The PDK used here is IHP SG13G2 with a modified .lib file: the timing, capacitance and power values were changed, while the .lef, .gds and wire RC files are unchanged. All results below are for the modified .lib, and differ from what the original PDK gives.

File: config.mk
export PLATFORM = ihp-sg13g2
export DESIGN_NAME = enigma_tx_formatter_flat
export DESIGN_NICKNAME = d
export VERILOG_FILES = /design/src/rtl/enigma_pkg.sv /design/src/rtl/enigma_tx_formatter_if.sv /design/src/rtl/enigma_char_fifo.sv /design/src/rtl/enigma_tx_formatter.sv /design/src/flat_wrapper.sv
export SDC_FILE = /design/constraint.sdc
export NUM_CORES = 1
export LEC_CHECK = 0
export BUFFER_PORTS_ARGS = -buffer_cell sg13g2_buf_2
export CAP_MARGIN = 20
export CORE_MARGIN = 20
export CORE_UTILIZATION = 55
export CTS_CLUSTER_DIAMETER = 150
export DETAILED_ROUTE_END_ITERATION = 8
export LIB_FILES = /design/modified/sg13g2_stdcell_typ_1p20V_25C.lib
export PLACE_DENSITY_LB_ADDON = 0.25
export SYNTH_ARGS = -nofsm -noshare
export SYNTH_HDL_FRONTEND = slang
export SYNTH_SLANG_ARGS = --single-unit
File: constraint.sdc
create_clock -name clk -period 3.1 [get_ports clk]
set_clock_uncertainty 0.05 [all_clocks]
set_input_delay 0.93 -clock clk [delete_from_list [all_inputs] [get_ports clk]]
set_output_delay 0.93 -clock clk [all_outputs]
set_load 0.05 [all_outputs]
File: src/rtl/enigma_pkg.sv
// +----------------------------------------------------------------------+
// | enigma_pkg: ASCII constants and formatter FSM state encoding. Rev 1.0 |
// +----------------------------------------------------------------------+
`default_nettype none

package enigma_pkg;

  localparam logic [7:0] ASCII_A  = 8'h41;
  localparam logic [7:0] ASCII_SP = 8'h20;
  localparam logic [7:0] ASCII_CR = 8'h0D;
  localparam logic [7:0] ASCII_LF = 8'h0A;

  typedef enum logic [2:0] {
    IDLE      = 3'd0,
    WAIT_CHAR = 3'd1,
    SEND_SP   = 3'd2,
    WAIT_SP   = 3'd3,
    SEND_CR   = 3'd4,
    WAIT_CR   = 3'd5,
    SEND_LF   = 3'd6,
    WAIT_LF   = 3'd7
  } fmt_state_t;

  // Out-of-range indices are deliberately not clamped.
  function automatic logic [7:0] idx_to_ascii(input logic [4:0] idx);
    return {3'b000, idx} + ASCII_A;
  endfunction

endpackage

`default_nettype wire

File: src/rtl/enigma_tx_formatter_if.sv
// +----------------------------------------------------------------------+
// | enigma_tx_formatter_if: cipher input, uart_tx link and status. Rev 1.0|
// +----------------------------------------------------------------------+
`default_nettype none

interface enigma_tx_formatter_if #(
  parameter int FIFO_DEPTH = 16
);
  logic                          clear_fmt;
  logic                          valid_in;
  logic [4:0]                    char_in;
  logic                          tx_busy;
  logic                          tx_done;
  logic                          tx_start;
  logic [7:0]                    tx_data;
  logic [$clog2(FIFO_DEPTH):0]   fifo_count;
  logic                          overflow;
  logic                          idle;

  modport master (
    input  clear_fmt, valid_in, char_in, tx_busy, tx_done,
    output tx_start, tx_data, fifo_count, overflow, idle
  );

  modport slave (
    output clear_fmt, valid_in, char_in, tx_busy, tx_done,
    input  tx_start, tx_data, fifo_count, overflow, idle
  );
endinterface

`default_nettype wire

File: src/rtl/enigma_char_fifo.sv
// +----------------------------------------------------------------------+
// | enigma_char_fifo: first-word-fall-through character FIFO.   Rev 1.0  |
// +----------------------------------------------------------------------+
`default_nettype none

module enigma_char_fifo #(
  parameter int FIFO_DEPTH = 16,
  parameter int WIDTH      = 5
) (
  input  wire logic                        clk,
  input  wire logic                        rst,
  input  wire logic                        push,
  input  wire logic                        pop,
  input  wire logic                        flush,
  input  wire logic [WIDTH-1:0]            din,
  output logic      [WIDTH-1:0]            dout,
  output logic                             full,
  output logic                             empty,
  output logic      [$clog2(FIFO_DEPTH):0] count
);
  localparam int             c_aw    = $clog2(FIFO_DEPTH);
  localparam logic [c_aw:0]  c_depth = (c_aw + 1)'(FIFO_DEPTH);

  logic [WIDTH-1:0] r_mem [FIFO_DEPTH];
  logic [c_aw-1:0]  r_wr_ptr;
  logic [c_aw-1:0]  r_rd_ptr;
  logic [c_aw:0]    r_count;
  logic             w_do_push;
  logic             w_do_pop;

  assign full      = (r_count == c_depth);
  assign empty     = (r_count == '0);
  assign count     = r_count;
  assign dout      = r_mem[r_rd_ptr];
  assign w_do_pop  = pop && !empty && !flush;
  // A full FIFO still accepts a write when the head leaves in the same cycle.
  assign w_do_push = push && !flush && (!full || w_do_pop);

  always_ff @(posedge clk) begin
    if (w_do_push) r_mem[r_wr_ptr] <= din;
  end

  always_ff @(posedge clk or posedge rst) begin
    if (rst) begin
      r_wr_ptr <= '0;
      r_rd_ptr <= '0;
      r_count  <= '0;
    end else if (flush) begin
      r_wr_ptr <= '0;
      r_rd_ptr <= '0;
      r_count  <= '0;
    end else begin
      if (w_do_push) r_wr_ptr <= r_wr_ptr + 1'b1;
      if (w_do_pop)  r_rd_ptr <= r_rd_ptr + 1'b1;
      case ({w_do_push, w_do_pop})
        2'b10:   r_count <= r_count + 1'b1;
        2'b01:   r_count <= r_count - 1'b1;
        default: r_count <= r_count;
      endcase
    end
  end

endmodule

`default_nettype wire

File: src/rtl/enigma_tx_formatter.sv
// +----------------------------------------------------------------------+
// | enigma_tx_formatter: buffers cipher indices, emits grouped ASCII.    |
// | Rev 1.0                                                              |
// +----------------------------------------------------------------------+
`default_nettype none

module enigma_tx_formatter
  import enigma_pkg::*;
#(
  parameter int FIFO_DEPTH      = 16,
  parameter int GROUP_LEN       = 5,
  parameter int GROUPS_PER_LINE = 6
) (
  input wire logic               clk,
  input wire logic               rst,
  enigma_tx_formatter_if.master  bus
);
  localparam int c_cw  = $clog2(FIFO_DEPTH) + 1;
  localparam int c_chw = $clog2(GROUP_LEN + 1);
  localparam int c_gw  = $clog2(GROUPS_PER_LINE + 1);
  localparam logic [c_chw-1:0] c_char_last = c_chw'(GROUP_LEN - 1);
  localparam logic [c_gw-1:0]  c_grp_last  = c_gw'(GROUPS_PER_LINE - 1);

  fmt_state_t        r_state;
  logic [c_chw-1:0]  r_char_cnt;
  logic [c_gw-1:0]   r_grp_cnt;
  logic              r_abort;
  logic              r_tx_start;
  logic [7:0]        r_tx_data;
  logic              r_overflow;
  logic              r_idle;

  logic [4:0]        w_head;
  logic              w_full;
  logic              w_empty;
  logic [c_cw-1:0]   w_count;
  logic [c_cw-1:0]   w_count_next;
  logic              w_empty_next;
  logic              w_pop;
  logic              w_push;
  logic              w_drop;
  logic              w_abort_now;

  assign w_pop        = (r_state == IDLE) && !w_empty && !bus.tx_busy && !bus.clear_fmt;
  assign w_push       = bus.valid_in && !bus.clear_fmt && (!w_full || w_pop);
  assign w_drop       = bus.valid_in && !bus.clear_fmt && w_full && !w_pop;
  assign w_count_next = bus.clear_fmt ? '0 : (w_count + c_cw'(w_push) - c_cw'(w_pop));
  assign w_empty_next = (w_count_next == '0);
  // A clear seen while a byte is in flight cancels any separator that byte would trigger.
  assign w_abort_now  = r_abort || bus.clear_fmt;

  enigma_char_fifo #(
    .FIFO_DEPTH (FIFO_DEPTH),
    .WIDTH      (5)
  ) u_fifo (
    .clk   (clk),
    .rst   (rst),
    .push  (w_push),
    .pop   (w_pop),
    .flush (bus.clear_fmt),
    .din   (bus.char_in),
    .dout  (w_head),
    .full  (w_full),
    .empty (w_empty),
    .count (w_count)
  );

  always_ff @(posedge clk or posedge rst) begin
    if (rst) begin
      r_state    <= IDLE;
      r_char_cnt <= '0;
      r_grp_cnt  <= '0;
      r_abort    <= 1'b0;
      r_tx_start <= 1'b0;
      r_tx_data  <= 8'h00;
      r_overflow <= 1'b0;
      r_idle     <= 1'b1;
    end else begin
      r_tx_start <= 1'b0;
      r_idle     <= 1'b0;
      if (bus.clear_fmt) begin
        r_char_cnt <= '0;
        r_grp_cnt  <= '0;
        r_overflow <= 1'b0;
      end else if (w_drop) begin
        r_overflow <= 1'b1;
      end

      case (r_state)
        IDLE: begin
          r_abort <= 1'b0;
          if (w_pop) begin
            r_tx_data  <= idx_to_ascii(w_head);
            r_tx_start <= 1'b1;
            r_state    <= WAIT_CHAR;
          end else begin
            r_idle <= w_empty_next;
          end
        end
        WAIT_CHAR: begin
          if (bus.tx_done) begin
            r_abort <= 1'b0;
            if (w_abort_now) begin
              r_state <= IDLE;
              r_idle  <= w_empty_next;
            end else if (r_char_cnt == c_char_last) begin
              r_char_cnt <= '0;
              if (r_grp_cnt == c_grp_last) begin
                r_grp_cnt <= '0;
                r_state   <= SEND_CR;
              end else begin
                r_grp_cnt <= r_grp_cnt + c_gw'(1);
                r_state   <= SEND_SP;
              end
            end else begin
              r_char_cnt <= r_char_cnt + c_chw'(1);
              r_state    <= IDLE;
              r_idle     <= w_empty_next;
            end
          end else if (bus.clear_fmt) begin
            r_abort <= 1'b1;
          end
        end
        SEND_SP: begin
          if (bus.clear_fmt) begin
            r_state <= IDLE;
            r_idle  <= w_empty_next;
          end else if (!bus.tx_busy) begin
            r_tx_data  <= ASCII_SP;
            r_tx_start <= 1'b1;
            r_state    <= WAIT_SP;
          end
        end
        SEND_CR: begin
          if (bus.clear_fmt) begin
            r_state <= IDLE;
            r_idle  <= w_empty_next;
          end else if (!bus.tx_busy) begin
            r_tx_data  <= ASCII_CR;
            r_tx_start <= 1'b1;
            r_state    <= WAIT_CR;
          end
        end
        SEND_LF: begin
          if (bus.clear_fmt) begin
            r_state <= IDLE;
            r_idle  <= w_empty_next;
          end else if (!bus.tx_busy) begin
            r_tx_data  <= ASCII_LF;
            r_tx_start <= 1'b1;
            r_state    <= WAIT_LF;
          end
        end
        WAIT_CR: begin
          if (bus.tx_done) begin
            r_abort <= 1'b0;
            if (w_abort_now) begin
              r_state <= IDLE;
              r_idle  <= w_empty_next;
            end else begin
              r_state <= SEND_LF;
            end
          end else if (bus.clear_fmt) begin
            r_abort <= 1'b1;
          end
        end
        WAIT_SP, WAIT_LF: begin
          if (bus.tx_done) begin
            r_abort <= 1'b0;
            r_state <= IDLE;
            r_idle  <= w_empty_next;
          end
        end
        default: r_state <= IDLE;
      endcase
    end
  end

  assign bus.tx_start   = r_tx_start;
  assign bus.tx_data    = r_tx_data;
  assign bus.fifo_count = w_count;
  assign bus.overflow   = r_overflow;
  assign bus.idle       = r_idle;

endmodule

`default_nettype wire

File: src/flat_wrapper.sv
// flat-port wrapper written by rule: the top's interface ports become plain ports
module enigma_tx_formatter_flat import enigma_pkg::*;
#(
  parameter int FIFO_DEPTH      = 16,
  parameter int GROUP_LEN       = 5,
  parameter int GROUPS_PER_LINE = 6
)
  (clk, rst, bus_clear_fmt, bus_valid_in, bus_char_in, bus_tx_busy, bus_tx_done, bus_tx_start, bus_tx_data, bus_fifo_count, bus_overflow, bus_idle);
  enigma_tx_formatter_if #(.FIFO_DEPTH(FIFO_DEPTH)) bus_i ();
  input wire logic clk;
  input wire logic rst;
  input wire logic [$bits(bus_i.clear_fmt)-1:0] bus_clear_fmt;
  input wire logic [$bits(bus_i.valid_in)-1:0] bus_valid_in;
  input wire logic [$bits(bus_i.char_in)-1:0] bus_char_in;
  input wire logic [$bits(bus_i.tx_busy)-1:0] bus_tx_busy;
  input wire logic [$bits(bus_i.tx_done)-1:0] bus_tx_done;
  output wire logic [$bits(bus_i.tx_start)-1:0] bus_tx_start;
  output wire logic [$bits(bus_i.tx_data)-1:0] bus_tx_data;
  output wire logic [$bits(bus_i.fifo_count)-1:0] bus_fifo_count;
  output wire logic [$bits(bus_i.overflow)-1:0] bus_overflow;
  output wire logic [$bits(bus_i.idle)-1:0] bus_idle;
  assign bus_i.clear_fmt = bus_clear_fmt;
  assign bus_i.valid_in = bus_valid_in;
  assign bus_i.char_in = bus_char_in;
  assign bus_i.tx_busy = bus_tx_busy;
  assign bus_i.tx_done = bus_tx_done;
  assign bus_tx_start = bus_i.tx_start;
  assign bus_tx_data = bus_i.tx_data;
  assign bus_fifo_count = bus_i.fifo_count;
  assign bus_overflow = bus_i.overflow;
  assign bus_idle = bus_i.idle;
  enigma_tx_formatter #(.FIFO_DEPTH(FIFO_DEPTH), .GROUP_LEN(GROUP_LEN), .GROUPS_PER_LINE(GROUPS_PER_LINE)) u_core (.clk(clk), .rst(rst), .bus(bus_i));
endmodule
File: ihp-sg13g2_excerpts/config.mk
# Excerpt of ihp-sg13g2/config.mk
# A value set with ?= is a default, which the design's own settings replace.
export DONT_USE_CELLS += \
sg13g2_lgcp_1 \
sg13g2_sighold \
sg13g2_slgcp_1 \
sg13g2_dfrbp_2
export IO_PLACER_V ?= Metal2
export IO_PLACER_H ?= Metal3
export MIN_ROUTING_LAYER    ?= Metal2
export MAX_ROUTING_LAYER    ?= Metal5
File: ihp-sg13g2_excerpts/tech.lef
# Excerpt of ihp-sg13g2/lef/sg13g2_tech.lef
LAYER Metal2
  TYPE ROUTING ;
  DIRECTION VERTICAL ;
  PITCH 0.48 ;
  WIDTH 0.20 ;
END Metal2
LAYER Metal3
  TYPE ROUTING ;
  DIRECTION HORIZONTAL ;
  PITCH 0.42 ;
  WIDTH 0.20 ;
END Metal3
LAYER Metal4
  TYPE ROUTING ;
  DIRECTION VERTICAL ;
  PITCH 0.48 ;
  WIDTH 0.20 ;
END Metal4
LAYER Metal5
  TYPE ROUTING ;
  DIRECTION HORIZONTAL ;
  PITCH 0.42 ;
  WIDTH 0.20 ;
END Metal5
# Excerpt of ihp-sg13g2/lef/sg13g2_stdcell.lef
SITE CoreSite
  CLASS CORE ;
  SIZE 0.48 BY 3.78 ;
END CoreSite
File: ihp-sg13g2_excerpts/setRC.tcl
# Excerpt of ihp-sg13g2/setRC.tcl
# kohm/um and pF/um, for estimates until the routed wires are extracted.
set_layer_rc -layer Metal2 -resistance 2.53519E-03 -capacitance 1.69121E-04
set_layer_rc -layer Metal3 -resistance 1.54329E-03 -capacitance 1.82832E-04
set_layer_rc -layer Metal4 -resistance 6.31424E-04 -capacitance 1.66454E-04
set_layer_rc -layer Metal5 -resistance 6.84051E-04 -capacitance 8.57431E-05
set_wire_rc -signal -resistance 2.07259E-03 -capacitance 1.73072E-04
set_wire_rc -clock -resistance 2.48603E-03 -capacitance 1.44812E-04
File: ihp-sg13g2_excerpts/modified/cells.lib
/* modified .lib (not the original values) */
/* An excerpt, not the whole library; the values are the modified ones that the flow read. Cells:
   for some kinds of gate, the type with the most instances after synthesis of the first run. Some
   cells of the worst setup path after layout of the first run are included. Delay tables are given
   for some arcs of that path, cut to the rows and columns near its slews and loads. Where several
   tables fit an arc's edges, the slowest sets its delay; tables that set no delay on this path are
   left out. Further tables are examples, with their first few index points only. Everything else is
   left out. */
/* /design/modified/sg13g2_stdcell_typ_1p20V_25C.lib (modified) */
library (sg13g2_stdcell_typ_1p20V_25C) {
  delay_model : table_lookup;
  capacitive_load_unit (1,pf);
  leakage_power_unit : "1pW";
  time_unit : "1ns";
  voltage_unit : "1V";
  nom_voltage : 1.2;
  power_lut_template (POWER_7x7ds1) {
    variable_1 : input_transition_time;
    variable_2 : total_output_net_capacitance;
  }
  lu_table_template (TIMING_DELAY_7x7ds1) {
    variable_1 : input_net_transition;
    variable_2 : total_output_net_capacitance;
  }
  power_lut_template (passive_POWER_7x1ds1) {
    variable_1 : input_transition_time;
  }
  cell (sg13g2_a21oi_1) {
    area : 9.072;
    cell_leakage_power : 124.78;
    pin (Y) {
      direction : "output";
      function : "!((A1*A2)+B1)";
      max_capacitance : 0.3;
      timing () {
        related_pin : "A1";
        timing_sense : negative_unate;
        timing_type : combinational;
        cell_rise (TIMING_DELAY_7x7ds1) {
          index_1 ("0.0186, 0.0966");
          index_2 ("0.001, 0.0234, 0.039");
          values ( \
            "0.0379973, 0.144749, 0.217676", \
            "0.0588447, 0.171041, 0.244311" \
          );
        }
      }
    }
    pin (A1) {
      direction : "input";
      capacitance : 0.00412907;
      rise_capacitance : 0.00409071;
      fall_capacitance : 0.00416743;
    }
    pin (A2) {
      direction : "input";
      capacitance : 0.0041778;
      rise_capacitance : 0.00424127;
      fall_capacitance : 0.00411433;
    }
    pin (B1) {
      direction : "input";
      capacitance : 0.00394326;
      rise_capacitance : 0.00403986;
      fall_capacitance : 0.00384667;
    }
  }
  cell (sg13g2_and2_1) {
    area : 9.072;
    cell_leakage_power : 155.499;
    pin (X) {
      direction : "output";
      function : "(A*B)";
      max_capacitance : 0.3;
      timing () {
        related_pin : "B";
        timing_sense : positive_unate;
        timing_type : combinational;
        cell_rise (TIMING_DELAY_7x7ds1) {
          index_1 ("0.0966, 0.174, 0.3294");
          index_2 ("0.001, 0.0234, 0.039");
          values ( \
            "0.0824434, 0.138845, 0.174199", \
            "0.0995166, 0.156889, 0.192288", \
            "0.124144, 0.183561, 0.218897" \
          );
        }
      }
    }
    pin (A) {
      direction : "input";
      capacitance : 0.00284767;
      rise_capacitance : 0.00284969;
      fall_capacitance : 0.00284563;
    }
    pin (B) {
      direction : "input";
      capacitance : 0.00284045;
      rise_capacitance : 0.00290024;
      fall_capacitance : 0.00278067;
    }
  }
  cell (sg13g2_buf_1) {
    area : 7.2576;
    cell_leakage_power : 206.293;
    pin (X) {
      direction : "output";
      function : "A";
      max_capacitance : 0.3;
    }
    pin (A) {
      direction : "input";
      capacitance : 0.00228602;
      rise_capacitance : 0.00231566;
      fall_capacitance : 0.00225639;
    }
  }
  cell (sg13g2_buf_2) {
    area : 9.072;
    pin (X) {
      direction : "output";
      function : "A";
      max_capacitance : 0.6;
      timing () {
        related_pin : "A";
        timing_sense : positive_unate;
        timing_type : combinational;
        cell_fall (TIMING_DELAY_7x7ds1) {
          index_1 ("0.0186, 0.0966, 0.174");
          index_2 ("0.001, 0.0468");
          values ( \
            "0.0738677, 0.148307", \
            "0.117768, 0.19378", \
            "0.14663, 0.224947" \
          );
        }
      }
    }
    pin (A) {
      direction : "input";
      capacitance : 0.00264545;
      rise_capacitance : 0.00268963;
      fall_capacitance : 0.00260128;
    }
  }
  cell (sg13g2_dfrbpq_1) {
    area : 48.9888;
    cell_leakage_power : 740.248;
    pin (Q) {
      direction : "output";
      function : "IQ";
      max_capacitance : 0.3;
      timing () {
        related_pin : "CLK";
        timing_sense : non_unate;
        timing_type : rising_edge;
        cell_rise (TIMING_DELAY_7x7ds1) {
          index_1 ("0.0186, 0.0966, 0.174");
          index_2 ("0.001, 0.0234, 0.039");
          values ( \
            "0.159438, 0.225987, 0.270169", \
            "0.197761, 0.264896, 0.309197", \
            "0.223943, 0.290955, 0.335244" \
          );
        }
      }
    }
    pin (CLK) {
      direction : "input";
      capacitance : 0.00279738;
      rise_capacitance : 0.00299904;
      fall_capacitance : 0.0025621;
      internal_power () {
        rise_power (passive_POWER_7x1ds1) {
          index_1 ("0.0186, 0.0966, 0.174");
          values ( \
            "0.00817463, 0.00788877, 0.00790831" \
          );
        }
      }
    }
    pin (D) {
      direction : "input";
      capacitance : 0.00143382;
      rise_capacitance : 0.00142363;
      fall_capacitance : 0.00144402;
    }
    pin (RESET_B) {
      direction : "input";
      capacitance : 0.00513753;
      rise_capacitance : 0.00514756;
      fall_capacitance : 0.00512916;
    }
    ff (IQ,IQN) {
      clear : "RESET_B'";
      clocked_on : "CLK";
      next_state : "D";
    }
  }
  cell (sg13g2_inv_1) {
    area : 5.4432;
    cell_leakage_power : 95.1348;
    pin (Y) {
      direction : "output";
      function : "!(A)";
      max_capacitance : 0.3;
      timing () {
        related_pin : "A";
        timing_sense : negative_unate;
        timing_type : combinational;
        cell_rise (TIMING_DELAY_7x7ds1) {
          index_1 ("0.0186, 0.0966, 0.174");
          index_2 ("0.001, 0.0234");
          values ( \
            "0.0193308, 0.0798031", \
            "0.0374434, 0.119736", \
            "0.0464917, 0.151368" \
          );
        }
      }
    }
    pin (A) {
      direction : "input";
      capacitance : 0.00329757;
      rise_capacitance : 0.00335708;
      fall_capacitance : 0.00323807;
    }
  }
  cell (sg13g2_mux2_1) {
    area : 18.144;
    cell_leakage_power : 578.897;
    pin (X) {
      direction : "output";
      function : "(!S*A0)+(S*A1)";
      max_capacitance : 0.3;
      timing () {
        related_pin : "S";
        timing_sense : negative_unate;
        timing_type : combinational;
        when : "(A0 * !A1)";
        cell_rise (TIMING_DELAY_7x7ds1) {
          index_1 ("0.3294, 0.6408");
          index_2 ("0.001, 0.0234, 0.039");
          values ( \
            "0.2507, 0.338124, 0.39316", \
            "0.301916, 0.38964, 0.444684" \
          );
        }
      }
      internal_power () {
        related_pin : "S";
        rise_power (POWER_7x7ds1) {
          index_1 ("0.0186, 0.0966");
          index_2 ("0.001, 0.0234");
          values ( \
            "0.00971214, 0.0101194", \
            "0.00961441, 0.010001" \
          );
        }
      }
    }
    pin (A0) {
      direction : "input";
      capacitance : 0.00394838;
      rise_capacitance : 0.00400867;
      fall_capacitance : 0.00388807;
    }
    pin (A1) {
      direction : "input";
      capacitance : 0.00409615;
      rise_capacitance : 0.0041562;
      fall_capacitance : 0.00403609;
    }
    pin (S) {
      direction : "input";
      capacitance : 0.00717144;
      rise_capacitance : 0.00723716;
      fall_capacitance : 0.00710572;
    }
  }
  cell (sg13g2_nand2_1) {
    area : 7.2576;
    cell_leakage_power : 165.741;
    pin (Y) {
      direction : "output";
      function : "!(A*B)";
      max_capacitance : 0.3;
    }
    pin (A) {
      direction : "input";
      capacitance : 0.00297251;
      rise_capacitance : 0.00301547;
      fall_capacitance : 0.00292955;
    }
    pin (B) {
      direction : "input";
      capacitance : 0.00306746;
      rise_capacitance : 0.00318891;
      fall_capacitance : 0.00294601;
    }
  }
  cell (sg13g2_nand3_1) {
    area : 9.072;
    pin (Y) {
      direction : "output";
      function : "!(A*B*C)";
      max_capacitance : 0.3;
      timing () {
        related_pin : "C";
        timing_sense : negative_unate;
        timing_type : combinational;
        cell_fall (TIMING_DELAY_7x7ds1) {
          index_1 ("0.174, 0.3294, 0.6408");
          index_2 ("0.039, 0.0648, 0.108");
          values ( \
            "0.3276, 0.474166, 0.718844", \
            "0.375764, 0.525502, 0.771", \
            "0.458308, 0.619533, 0.873919" \
          );
        }
      }
    }
    pin (A) {
      direction : "input";
      capacitance : 0.00296616;
      rise_capacitance : 0.00300321;
      fall_capacitance : 0.00292911;
    }
    pin (B) {
      direction : "input";
      capacitance : 0.00309977;
      rise_capacitance : 0.00320836;
      fall_capacitance : 0.00299119;
    }
    pin (C) {
      direction : "input";
      capacitance : 0.00306855;
      rise_capacitance : 0.00319326;
      fall_capacitance : 0.00294383;
    }
  }
  cell (sg13g2_nor2_1) {
    area : 7.2576;
    cell_leakage_power : 124.385;
    pin (Y) {
      direction : "output";
      function : "!(A+B)";
      max_capacitance : 0.3;
      internal_power () {
        related_pin : "B";
        rise_power (POWER_7x7ds1) {
          index_1 ("0.0186, 0.0966, 0.174");
          index_2 ("0.001, 0.0234, 0.039");
          values ( \
            "0.00244761, 0.00290542, 0.00290816", \
            "0.00235621, 0.00262787, 0.00266679", \
            "0.00252505, 0.00260363, 0.0026245" \
          );
        }
      }
    }
    pin (A) {
      direction : "input";
      capacitance : 0.00413532;
      rise_capacitance : 0.00409656;
      fall_capacitance : 0.00417408;
    }
    pin (B) {
      direction : "input";
      capacitance : 0.00396992;
      rise_capacitance : 0.00407017;
      fall_capacitance : 0.00386966;
    }
  }
  cell (sg13g2_nor3_2) {
    area : 16.3296;
    pin (Y) {
      direction : "output";
      function : "!(A+B+C)";
      max_capacitance : 0.6;
      timing () {
        related_pin : "B";
        timing_sense : negative_unate;
        timing_type : combinational;
        cell_rise (TIMING_DELAY_7x7ds1) {
          index_1 ("0.0186, 0.0966, 0.174");
          index_2 ("0.001, 0.0468, 0.078");
          values ( \
            "0.0646975, 0.269395, 0.406645", \
            "0.0892436, 0.298488, 0.43628", \
            "0.103805, 0.324675, 0.46273" \
          );
        }
      }
    }
    pin (A) {
      direction : "input";
      capacitance : 0.00783318;
      rise_capacitance : 0.00774372;
      fall_capacitance : 0.00792264;
    }
    pin (B) {
      direction : "input";
      capacitance : 0.00782245;
      rise_capacitance : 0.0078202;
      fall_capacitance : 0.00782468;
    }
    pin (C) {
      direction : "input";
      capacitance : 0.00757772;
      rise_capacitance : 0.00781068;
      fall_capacitance : 0.00734473;
    }
  }
  cell (sg13g2_o21ai_1) {
    area : 9.072;
    cell_leakage_power : 241.882;
    pin (Y) {
      direction : "output";
      function : "!((A1+A2)*B1)";
      max_capacitance : 0.3;
      timing () {
        related_pin : "A1";
        timing_sense : negative_unate;
        timing_type : combinational;
        cell_fall (TIMING_DELAY_7x7ds1) {
          index_1 ("0.0186, 0.0966, 0.174");
          index_2 ("0.001, 0.0234, 0.039");
          values ( \
            "0.038001, 0.115935, 0.168999", \
            "0.060034, 0.144775, 0.198223", \
            "0.0737065, 0.169164, 0.224723" \
          );
        }
      }
    }
    pin (A1) {
      direction : "input";
      capacitance : 0.00401214;
      rise_capacitance : 0.00412237;
      fall_capacitance : 0.00390191;
    }
    pin (A2) {
      direction : "input";
      capacitance : 0.00397531;
      rise_capacitance : 0.00419777;
      fall_capacitance : 0.00375286;
    }
    pin (B1) {
      direction : "input";
      capacitance : 0.00381946;
      rise_capacitance : 0.00392655;
      fall_capacitance : 0.00371237;
    }
  }
  cell (sg13g2_or2_1) {
    area : 9.072;
    cell_leakage_power : 199.917;
    pin (X) {
      direction : "output";
      function : "(A+B)";
      max_capacitance : 0.3;
      timing () {
        related_pin : "A";
        timing_sense : positive_unate;
        timing_type : combinational;
        cell_rise (TIMING_DELAY_7x7ds1) {
          index_1 ("0.0186, 0.0966, 0.174");
          index_2 ("0.001, 0.0234");
          values ( \
            "0.0484754, 0.105213", \
            "0.0804361, 0.137624", \
            "0.101047, 0.158983" \
          );
        }
      }
    }
    pin (A) {
      direction : "input";
      capacitance : 0.00298719;
      rise_capacitance : 0.00297575;
      fall_capacitance : 0.00299861;
    }
    pin (B) {
      direction : "input";
      capacitance : 0.00277952;
      rise_capacitance : 0.00284224;
      fall_capacitance : 0.00271678;
    }
  }
  cell (sg13g2_tiehi) {
    area : 7.2576;
    cell_leakage_power : 124.261;
    pin (L_HI) {
      direction : "output";
      function : "1";
    }
  }
  cell (sg13g2_xnor2_1) {
    area : 14.5152;
    cell_leakage_power : 309.68;
    pin (Y) {
      direction : "output";
      function : "!(A^B)";
      max_capacitance : 0.3;
      timing () {
        related_pin : "A";
        timing_sense : non_unate;
        timing_type : combinational;
        cell_rise (TIMING_DELAY_7x7ds1) {
          index_1 ("0.0186, 0.0966");
          index_2 ("0.001, 0.0234, 0.039");
          values ( \
            "0.0473246, 0.162181, 0.240422", \
            "0.0712859, 0.190167, 0.268725" \
          );
        }
      }
    }
    pin (A) {
      direction : "input";
      capacitance : 0.00612775;
      rise_capacitance : 0.00616393;
      fall_capacitance : 0.00609157;
    }
    pin (B) {
      direction : "input";
      capacitance : 0.00554626;
      rise_capacitance : 0.00556947;
      fall_capacitance : 0.00552304;
    }
  }
}
Results with the modified .lib:
# --- After elaboration in Yosys (flattened, before gate mapping) ---
# Memories as Yosys holds them, arrays and structs flattened.
# Cells that the tools add are included.
word_totals:
  ff_bits: 34
  ramBits: 80
  inputBits: 11
  elab_cells: 143
  mem_count: 1
mem_list:
  columns: ["memory", "depth", "width", "rd", "rd_clocked_by_memory_dff", "write_ports", "line", "rtl"]
  rows:
  - ["u_core.u_fifo.r_mem", 16, 5, 1, 0, 1, "enigma_char_fifo.sv:24", "logic [WIDTH-1:0] r_mem [FIFO_DEPTH];"]
classes:
  n_addsub: 9
  n_eq_ne: 26
  muxes: 62
  n_reduce_logical: 34
ops:
  columns: ["cell", "n"]
  rows:
  - ["2-to-1 mux 3 bit", 25]
  - ["2-to-1 mux 8 bit", 7]
  - ["one-hot mux 8 bit (4 select lines)", 1]
  - ["one-hot mux 3 bit (7 select lines)", 1]
  - ["inequality test 2 bit (second input constant)", 10]
  - ["equality test 3 bit (second input constant)", 6]
  - ["2-to-1 mux 1 bit", 18]
  - ["2-to-1 mux 4 bit", 4]
  - ["logical AND 1 bit", 11]
  - ["logical NOT 5 bit", 2]
  - ["2-to-1 mux 5 bit", 2]
  - ["one-hot mux 5 bit (2 select lines)", 1]
  - ["inequality test 3 bit (second input constant)", 3]
  - ["adder 4 x 1 -> 4 bit (second input constant)", 2]
  - ["adder 5 x 7 -> 8 bit (second input constant)", 1]
  - ["AND reduction 8 bit", 1]
  - ["AND reduction 7 bit", 1]
  - ["adder 3 x 1 -> 3 bit (second input constant)", 2]
  - ["equality test 3 x 2 -> 1 bit (second input constant)", 2]
  - ["nonzero test 2 bit", 3]
  - ["nonzero test 3 bit", 2]
  - ["adder 5 x 1 -> 5 bit", 1]
  - ["adder 5 x 1 -> 5 bit (second input constant)", 1]
  - ["equality test 5 bit (second input constant)", 1]
  - ["16 further kinds", 23]

# --- Logic depth before layout (Yosys ltp) ---
# Gate-level depths: netlist of the first run.
depth:
  depth_word: 15
  mapped_depth: 9

# --- Modules after synthesis ---
# Synthesis of the first run repeated with hierarchy kept, for this count alone.
unflattened:
  hier_cells: 495
  area_unflattened_um2: 10790.1
by_module_without_submodules:
  columns: ["mod", "instances", "cells_per_inst", "area_each_um2", "seq_area_each_um2"]
  rows:
  - ["enigma_char_fifo", 1, 361, 8680.0, 4556.0]
  - ["enigma_tx_formatter", 1, 134, 2110.1, 979.8]

# --- Worst setup path before layout of the first run ---
# OpenSTA, ideal clock, no wires.
synth_timing:
  kind: "in2reg"
  from: "in bus_clear_fmt"
  to: "mem u_core.u_fifo.r_mem[12][0]"
  setup_ps: 129
  arrival_ps: 2009
  path_slack_ps: 912
  cell_stages: 6
  n_path_buf: 1
  cell_sequence: "buf_8 nor3_2 and2_1 o21ai_1 nor4_2 mux2_1"
synth_between:
  elab_chain_cells: 8
  word_cells_on_any_way: 12
  classes_between: "2 x mux; 10 x reduce/logical"
synth_lines:
  columns: ["element", "line", "rtl"]
  rows:
  - ["from (decl)", "flat_wrapper.sv:12", "input wire logic [$bits(bus_i.clear_fmt)-1:0] bus_clear_fmt;"]
  - ["logical NOT 1 bit *", null, null]
  - ["logical AND 1 bit", "enigma_tx_formatter.sv:44", "assign w_pop = (r_state == IDLE) && !w_empty && !bus.tx_busy && !bus.clear_fmt;"]
  - ["logical OR 1 bit / logical AND 1 bit (equally long branches)", "enigma_tx_formatter.sv:45, enigma_char_fifo.sv:35", null]
  - ["logical AND 1 bit, on equally long branches", "enigma_tx_formatter.sv:45, enigma_char_fifo.sv:35", null]
  - ["logical AND 1 bit / logical OR 1 bit (equally long branches)", "enigma_char_fifo.sv:37", "assign w_do_push = push && !flush && (!full || w_do_pop);"]
  - ["logical AND 1 bit *", "enigma_char_fifo.sv:37", null]
  - ["2-to-1 mux 1 bit *", "enigma_char_fifo.sv:40", "if (w_do_push) r_mem[r_wr_ptr] <= din;"]
  - ["2-to-1 mux 1 bit (implied by the code) *", "enigma_char_fifo.sv:40", null]
  - ["to (decl)", "enigma_char_fifo.sv:24", null]
# Every way passes the cells marked *; elsewhere a longest branch is shown, timed or not.

# --- Worst setup path after layout of the first run ---
layout_timing:
  from: "in bus_clear_fmt"
  to: "mem u_core.u_fifo.r_mem[15][0]"
# The elaborated chain is that of the path after synthesis.

# --- The excerpt's cells in the synthesized netlist of the first run ---
synth_cells_by_type:
  columns: ["cell_type", "n", "area_um2"]
  rows:
  - ["dfrbpq_1", 113, 5535.7]
  - ["mux2_1", 85, 1542.2]
  - ["nor2_1", 33, 239.5]
  - ["o21ai_1", 19, 172.4]
  - ["nand2_1", 19, 137.9]
  - ["buf_1", 17, 123.4]
  - ["inv_1", 16, 87.1]
  - ["a21oi_1", 12, 108.9]
  - ["nand3_1", 12, 108.9]
  - ["buf_2", 10, 90.7]
  - ["xnor2_1", 9, 130.6]
  - ["and2_1", 7, 63.5]
  - ["nor3_2", 4, 65.3]
  - ["or2_1", 2, 18.1]
  - ["tiehi", 1, 7.3]
  - ["types not in the excerpt (20)", 108, 1835.9]
  - ["total", 467, 10267.5]

# --- Worst setup path after layout of the first run, arc by arc ---
# Extracted parasitics: loads include the wires, and delays are computed at the effective capacitance, not at the whole load.
layout_launch:
  kind: "in2reg"
  port_arrival_ns: 0.9300
layout_path_arcs:
  columns: ["cell_type", "pins", "edges", "wire_delay_in_ns", "input_slew_ns", "load_cap_pF", "arc_delay_ns", "t_out_ns"]
  rows:
  - ["buf_2", "A->X", "fall->fall", 0.0000, 0.0001, 0.0260, 0.1036, 1.0337]
  - ["nor3_2", "B->Y", "fall->rise", 0.0002, 0.0617, 0.0211, 0.1692, 1.2031]
  - ["and2_1", "B->X", "rise->rise", 0.0002, 0.1630, 0.0164, 0.1362, 1.3395]
  - ["o21ai_1", "A1->Y", "rise->fall", 0.0002, 0.0647, 0.0271, 0.1454, 1.4851]
  - ["nor3_2", "C->Y", "fall->rise", 0.0004, 0.1452, 0.0417, 0.2767, 1.7621]
  - ["nand3_1", "C->Y", "rise->fall", 0.0006, 0.2944, 0.0558, 0.4615, 2.2242]
  - ["mux2_1", "S->X", "fall->rise", 0.0008, 0.4537, 0.0034, 0.2806, 2.5056]
layout_path_end:
  arrival_ns: 2.5056
  required_ns: 3.4513
  path_slack_ns: 0.9457

Results with the modified .lib:
==> results.yml, run 1 <==
clocking:
  cts.sinks: 113
  clockBufferDepth: 3
  root_buffer: "buf_4"
  cts_made_buffers: 49
  hold_buffers: 0
  cts_resized: 0
  cts_tree: "built"
  postCtsSetupBuffers: 0
  path_clk_slew_ps: 50
  ctsHtreeMaxLevel: 5
  clock_latency_ps: 530
yosys:
  netlist_instances: 467
  synth_warnings: 1
  synthFlopType: "dfrbpq_1"
  yosysSeqAreaShare_pct: 53.9
  yosysTopAreaCell: "dfrbpq_1"
  synth.distinct_cells: 35
  ys_ff_latch: 113
  synth_top_area_share_pct: 53.9
  synthTopCellsByArea: "dfrbpq_1 (54%), mux2_1 (15%), mux4_1 (7.4%)"
  postSynthAreaPerCell_um2: 22.0
  netlist_area_mm2: 0.0103
die:
  die_w_um: 177
  num_rows: 35
  die_area_mm2: 0.0312
  ioPinCount: 27
  n_tap_cell: 0
  coreArea_mm2: 0.0180
  initial_core_util_pct: 56.9
  die_y_um: 177
cells_and_area:
  ff_latch_area_mm2: 0.00554
  layout-drive-gt1-share_pct: 17.7
  fill_cells: 815
  syn_to_final_growth_pct: 16.2
  antennaDiodeCount: 0
  fin_nets: 630
  multi_input_area_mm2: 0.00423
detailed_routing:
  wirelength_um: 17400
  ant_nets: 0
  wl_per_cell_um: 27.6
  drc: 0
  viasPerCell: 5.97
  drtPass1Iterations: 4
  drt_iter0_markers: 165
  route.vias.total: 3772
timing:
  final-setup-viol-count: 0
  slew_headroom_pct: 77.2
  period_minus_slack_ps: 2150
  hold_viol: 0
  slew_viol_final: 0
  min_period_over_period_pct: 69.5
  fmax_ghz: 0.464
  fanout_violations: 1
  rsz0062_at_grt: "no"
  worst_pin_slew_ps: 572
  finalSetupTns_ps: 0
pwr:
  p_sw_share_pct: 25.1
  p_leak_nw: 928
  vdd_drop_max_mv: 5.75
  p_seq_share_pct: 49.4
  p_per_area_mw_per_mm2: 287
  p_switching_w: 0.000861
  p_int_w: 0.00257
  power.share.clock_pct: 35.2
  power_w: 0.00343
  pwr-share-comb_pct: 15.4
global_routing:
  grt_overflow_total: 0
  grt_pass1_vias: 4027
  grt_usage_pct: 7.82
  grt_pass1_wl_um: 27500
  grt_max_degree: 17
  antenna_found_initial: 0
worst_setup_path:
  worstPathRequired_ps: 3450
  reg2reg_depth: 8
  crit_path_end_kind: "flop"
  path_max_fanout: 6
  cp-start-kind: "primary input"
  cp_data_arrival_time_ps: 2510
  path_class: "in -> reg"
job:
  drv_cap: 0
placement:
  gp_congestion: 0.479
  io_buffers: 25
  dp_hpwl_um: 12500
run_status:
  status: "finished, violations left"
  violations: "max-fanout violations"
hold_path:
  hold_depth: 2
  hold_path_class: "reg -> reg"
-- per-stage QoR --
stage / std cells / setup slack [ps] / hold WS [ps] / util [%] / cell area (um2)
finish: 632 / 946 / 237 / 66.1 / 11900
global route: 632 / 890 / 269 / 66.1 / 11900
CTS: 632 / 970 / 243 / 66.1 / 11900
detailed placement: 568 / 432 / 231 / 60.6 / 10900
global placement: 568 / 496 / 227 / 60.6 / 10900
floorplan: 546 / 912 / 237 / - / 10800
-- path summary, 6_finish.rpt --
path	startpoint	end	slack (ps)
worst max-delay path	bus_clear_fmt	u_core.u_fifo.r_mem[15][0]$_DFFE_PP_	950
worst min-delay path	u_core.bus.tx_data[4]$_DFFE_PP0P_	u_core.bus.tx_data[4]$_DFFE_PP0P_	240
worst max register to register	u_core.u_fifo.r_rd_ptr[0]$_DFFE_PP0P_	u_core.bus.tx_data[5]$_DFFE_PP0P_	1020
worst min register to register	u_core.bus.tx_data[4]$_DFFE_PP0P_	u_core.bus.tx_data[4]$_DFFE_PP0P_	240
max in group asynchronous	rst	u_core.bus.tx_data[3]$_DFFE_PP0P_	1730
min in group asynchronous	rst	u_core.bus.tx_data[6]$_DFFE_PP0P_	690
-- power by group through the flow --
stage	Clock (W)	Combinational [W]	Sequential, W
final	0.00121	0.000527	0.00169
after global routing	0.00129	0.000566	0.00171
after CTS	0.00121	0.000527	0.00170
after detailed placement	0	0.000524	0.00171
after global placement	0	0.000518	0.00171
after floorplan	0	0.000354	0.00177
-- layer usage --
| metal | up-vias | routed length (um) | global-route usage [%] |
|---|---|---|---|
| Metal1 | 1987 | - | - |
| Metal2 | 1730 | 9240 | 19.3 |
| Metal3 | 55 | 7870 | 12.8 |
| Metal4 | 0 | 335 | 0 |
| Metal5 | - | 0 | 0 |
-- worst max-delay path: stages --
cell and delay, ps:
buf_2 100, nor3_2 170, and2_1 140, o21ai_1 150
nor3_2 280, nand3_1 460, mux2_1 280
-- sequential cells by signal (all words and copies together), names as in the netlist --
signal	flops
u_core.r_char_cnt	3
u_core.r_state	3
u_core.bus.overflow	1
u_core.u_fifo.count	5
u_core.bus.idle	1
u_core.bus.tx_data	7
u_core.bus.tx_start	1
u_core.u_fifo.r_mem	80
u_core.u_fifo.r_wr_ptr	4
u_core.u_fifo.r_rd_ptr	4
u_core.r_abort	1
u_core.r_grp_cnt	3
-- final cells by class --
class,instances,area share [%]
clock buffer,64,8.32
inverter,16,0.730
multi-input combinational,299,35.4
sequential,113,46.4
tie,81,4.93
timing repair buffer,59,4.18
-- cells in the mapped netlist (all sizes together), types with 3 or more instances --
master  count
nand2b     12
nor3       12
nand4       4
xor2        8
a21o        3
a21oi      12
xnor2       9
nor4        5
nand3b      5
and2        7
nand3      12
buf        37
o21ai      19
nor2       40
dfrbpq    113
mux4       20
mux2       85
nand2      23
a22oi       6
nor2b      10
inv        16
-- cells in the final DEF (no fill, tap or decap), drive strengths merged, types with 3 or more instances in the layout --
cell type    n
nor4         5
and2         7
a22oi        6
dfrbpq     113
buf        123
a21o         3
nand3       12
mux2        85
nand3b       5
a21oi       12
nand4        4
nand2b      12
o21ai       19
tiehi       80
nor3        12
xor2         8
xnor2        9
mux4        20
nand2       23
nor2b       10
nor2        40
inv         16
-- logic make-up (layout without fill, tap and decap cells) --
logic type,after synthesis,after routing,synth area share [%]
other,2,81,0.141
XOR/XNOR,17,17,2.40
AO/OA/AOI/OAI,42,42,4.03
multiplexers,105,105,22.4
buffers and inverters,53,139,4.79
AND/OR/NAND/NOR,135,135,12.3
flip-flops,113,113,53.9
Note: power is estimated with default switching activity, not from simulation.
==> run 2: changes to the inputs <==
Clock period 3.1 ns to 1.9 ns, I/O delays scaled along.
Results with the modified .lib:
==> run 2 against run 1 <==
The flow still finishes with violations (max-fanout violations). Via count is 1.7% higher. Wire length is 1.1% higher. Clock power is 61% higher. Global-route usage is 0.092 points higher. Total power is 63% higher. Cell count is 3.6% higher. Critical path depth is 5 lower. Sequential share of layout area is 0.98 points lower. First-iteration DRC count is 17% lower. Largest power group unchanged. Highest routed layer unchanged.
==> results.yml, run 2 (same netlist as run 1, synthesis figures left out) <==
cells_and_area:
  max_flop_register: "u_core.u_fifo.r_mem"
  largest_reg_flops: 80
  syn_to_final_growth_pct: 18.7
  antennaDiodeCount: 0
  final_common_cell: "dfrbpq_1"
  layout-drive-gt1-share_pct: 18.8
  fin_nets: 653
  fin_area_mm2: 0.0122
  most-common-layout-cells: "dfrbpq_1 (113), mux2_1 (85), tiehi (80)"
  final_cells: 655
pwr:
  p_per_area_mw_per_mm2: 458
  power_w: 0.00558
  p_leak_nw: 901
  vdd_drop_max_mv: 3.67
worst_setup_path:
  cp_data_arrival_time_ps: 1180
  reg2reg_from: "u_core.u_fifo.r_rd_ptr[0]$_DFFE_PP0P_"
  cp_cell_sequence: "buf_1, buf_2"
  startpoint: "u_core.u_fifo.count[0]$_DFFE_PP0P_"
  max_stage_delay_ps: 240
  crit_path_end_kind: "primary output"
  crit_slowest_cell: "buf_2"
  path_max_fanout: 7
  worstPathRequired_ps: 1280
  path_class: "reg -> out"
  cp-start-kind: "flop"
die:
  die_w_um: 177
  die_y_um: 177
  coreArea_mm2: 0.0180
  initial_core_util_pct: 56.9
  n_tap_cell: 0
  die_area_mm2: 0.0312
  num_rows: 35
  ioPinCount: 27
global_routing:
  use_metal4_pct: 0.0147
  grt_max_degree: 17
  grt_pass1_wl_um: 28000
  grt_pass1_vias: 4158
  grt_usage_pct: 7.92
  grt_use_metal3_pct: 12.8
  gr-usage-metal2_pct: 19.7
  top_usage_layer: "Metal2"
  grt_overflow_total: 0
  antenna_found_initial: 0
timing:
  period_minus_slack_ps: 1800
  slew_headroom_pct: 88.1
  slew_viol_final: 0
  fin_ws_ps: 104
  fanout_violations: 1
  finalSetupTns_ps: 0
  min_period_over_period_pct: 94.5
  final-setup-viol-count: 0
  rsz0062_at_grt: "no"
  worst_pin_slew_ps: 298
  fmax_ghz: 0.557
  hold_viol: 0
placement:
  io_buffers: 25
  dp_slack_ps: -70.0
  dp_hpwl_um: 12900
  gp_congestion: 0.480
  place_area_mm2: 0.0112
  dp_cells: 591
detailed_routing:
  viasPerCell: 5.85
  drtPass1Iterations: 4
  drc: 0
  ant_nets: 0
  wirelength_um: 17600
  drt_iter0_markers: 137
  wl_per_cell_um: 26.9
  route.vias.total: 3835
hold_path:
  hold_path_class: "reg -> reg"
  worstHoldStart: "u_core.bus.tx_data[4]$_DFFE_PP0P_"
clocking:
  hold_buffers: 0
  postCtsSetupBuffers: 0
  cts_tree: "built"
  cts_made_buffers: 49
  ctsHtreeMaxLevel: 5
  clockBufferDepth: 3
  path_clk_slew_ps: 40
  cts.sinks: 113
  cts_resized: 0
  root_buffer: "buf_4"
  clock_latency_ps: 540
run_status:
  violations: "max-fanout violations"
  status: "finished, violations left"
job:
  drv_cap: 0
run 2: cell types whose count changed in the layout (fill, tap and decap cells not counted):
cell,before,now
buf_4,34,39
buf_8,17,20
buf_1,31,43
buf_2,41,44
run 2: report_power, final:
part,internal [W],switching (W)
Combinational,0.000388,0.000488
Clock,0.00118,0.000771
Sequential,0.00263,0.000125
Total,0.00420,0.00138
run 2: metrics by stage:
step                hold slack, ps  util, %
floorplan                      237        -
finish                         241     67.6
global placement               226     62.1
detailed placement             237     62.1
CTS                            225     67.6
global route                   219     67.6
run 2: path summary, 6_finish.rpt:
path	end	slack, ps	depth (start not counted)
setup / recovery	bus_fifo_count[0]	100	2
hold / removal	u_core.bus.tx_data[4]$_DFFE_PP0P_	240	2
setup reg to reg	u_core.bus.tx_data[4]$_DFFE_PP0P_	150	7
hold reg to reg	u_core.bus.tx_data[4]$_DFFE_PP0P_	240	2
max in group asynchronous	u_core.u_fifo.r_rd_ptr[2]$_DFFE_PP0P_	1080	3
min in group asynchronous	u_core.r_grp_cnt[0]$_DFF_PP0_	340	2
run 2: cell type report:
class	count	area (um2)
fillers	791	5850
flip-flops and latches	113	5540
multi-input cells	299	4230
clock buffers	64	992
repair buffers	82	757
tie cells	81	588
inverters	16	87.1
run 2: critical path, delay by kind of cell (launching register included):
kind | cells | cell delay, ps
buffers and inverters | 2 | 440
DFF | 1 | 210
run 2: routing by layer:
metal | routed length [um] | part of all wire (%)
Metal4 | 317 | 1.8
Metal2 | 9360 | 53
Metal5 | 0 | 0
Metal3 | 7950 | 45
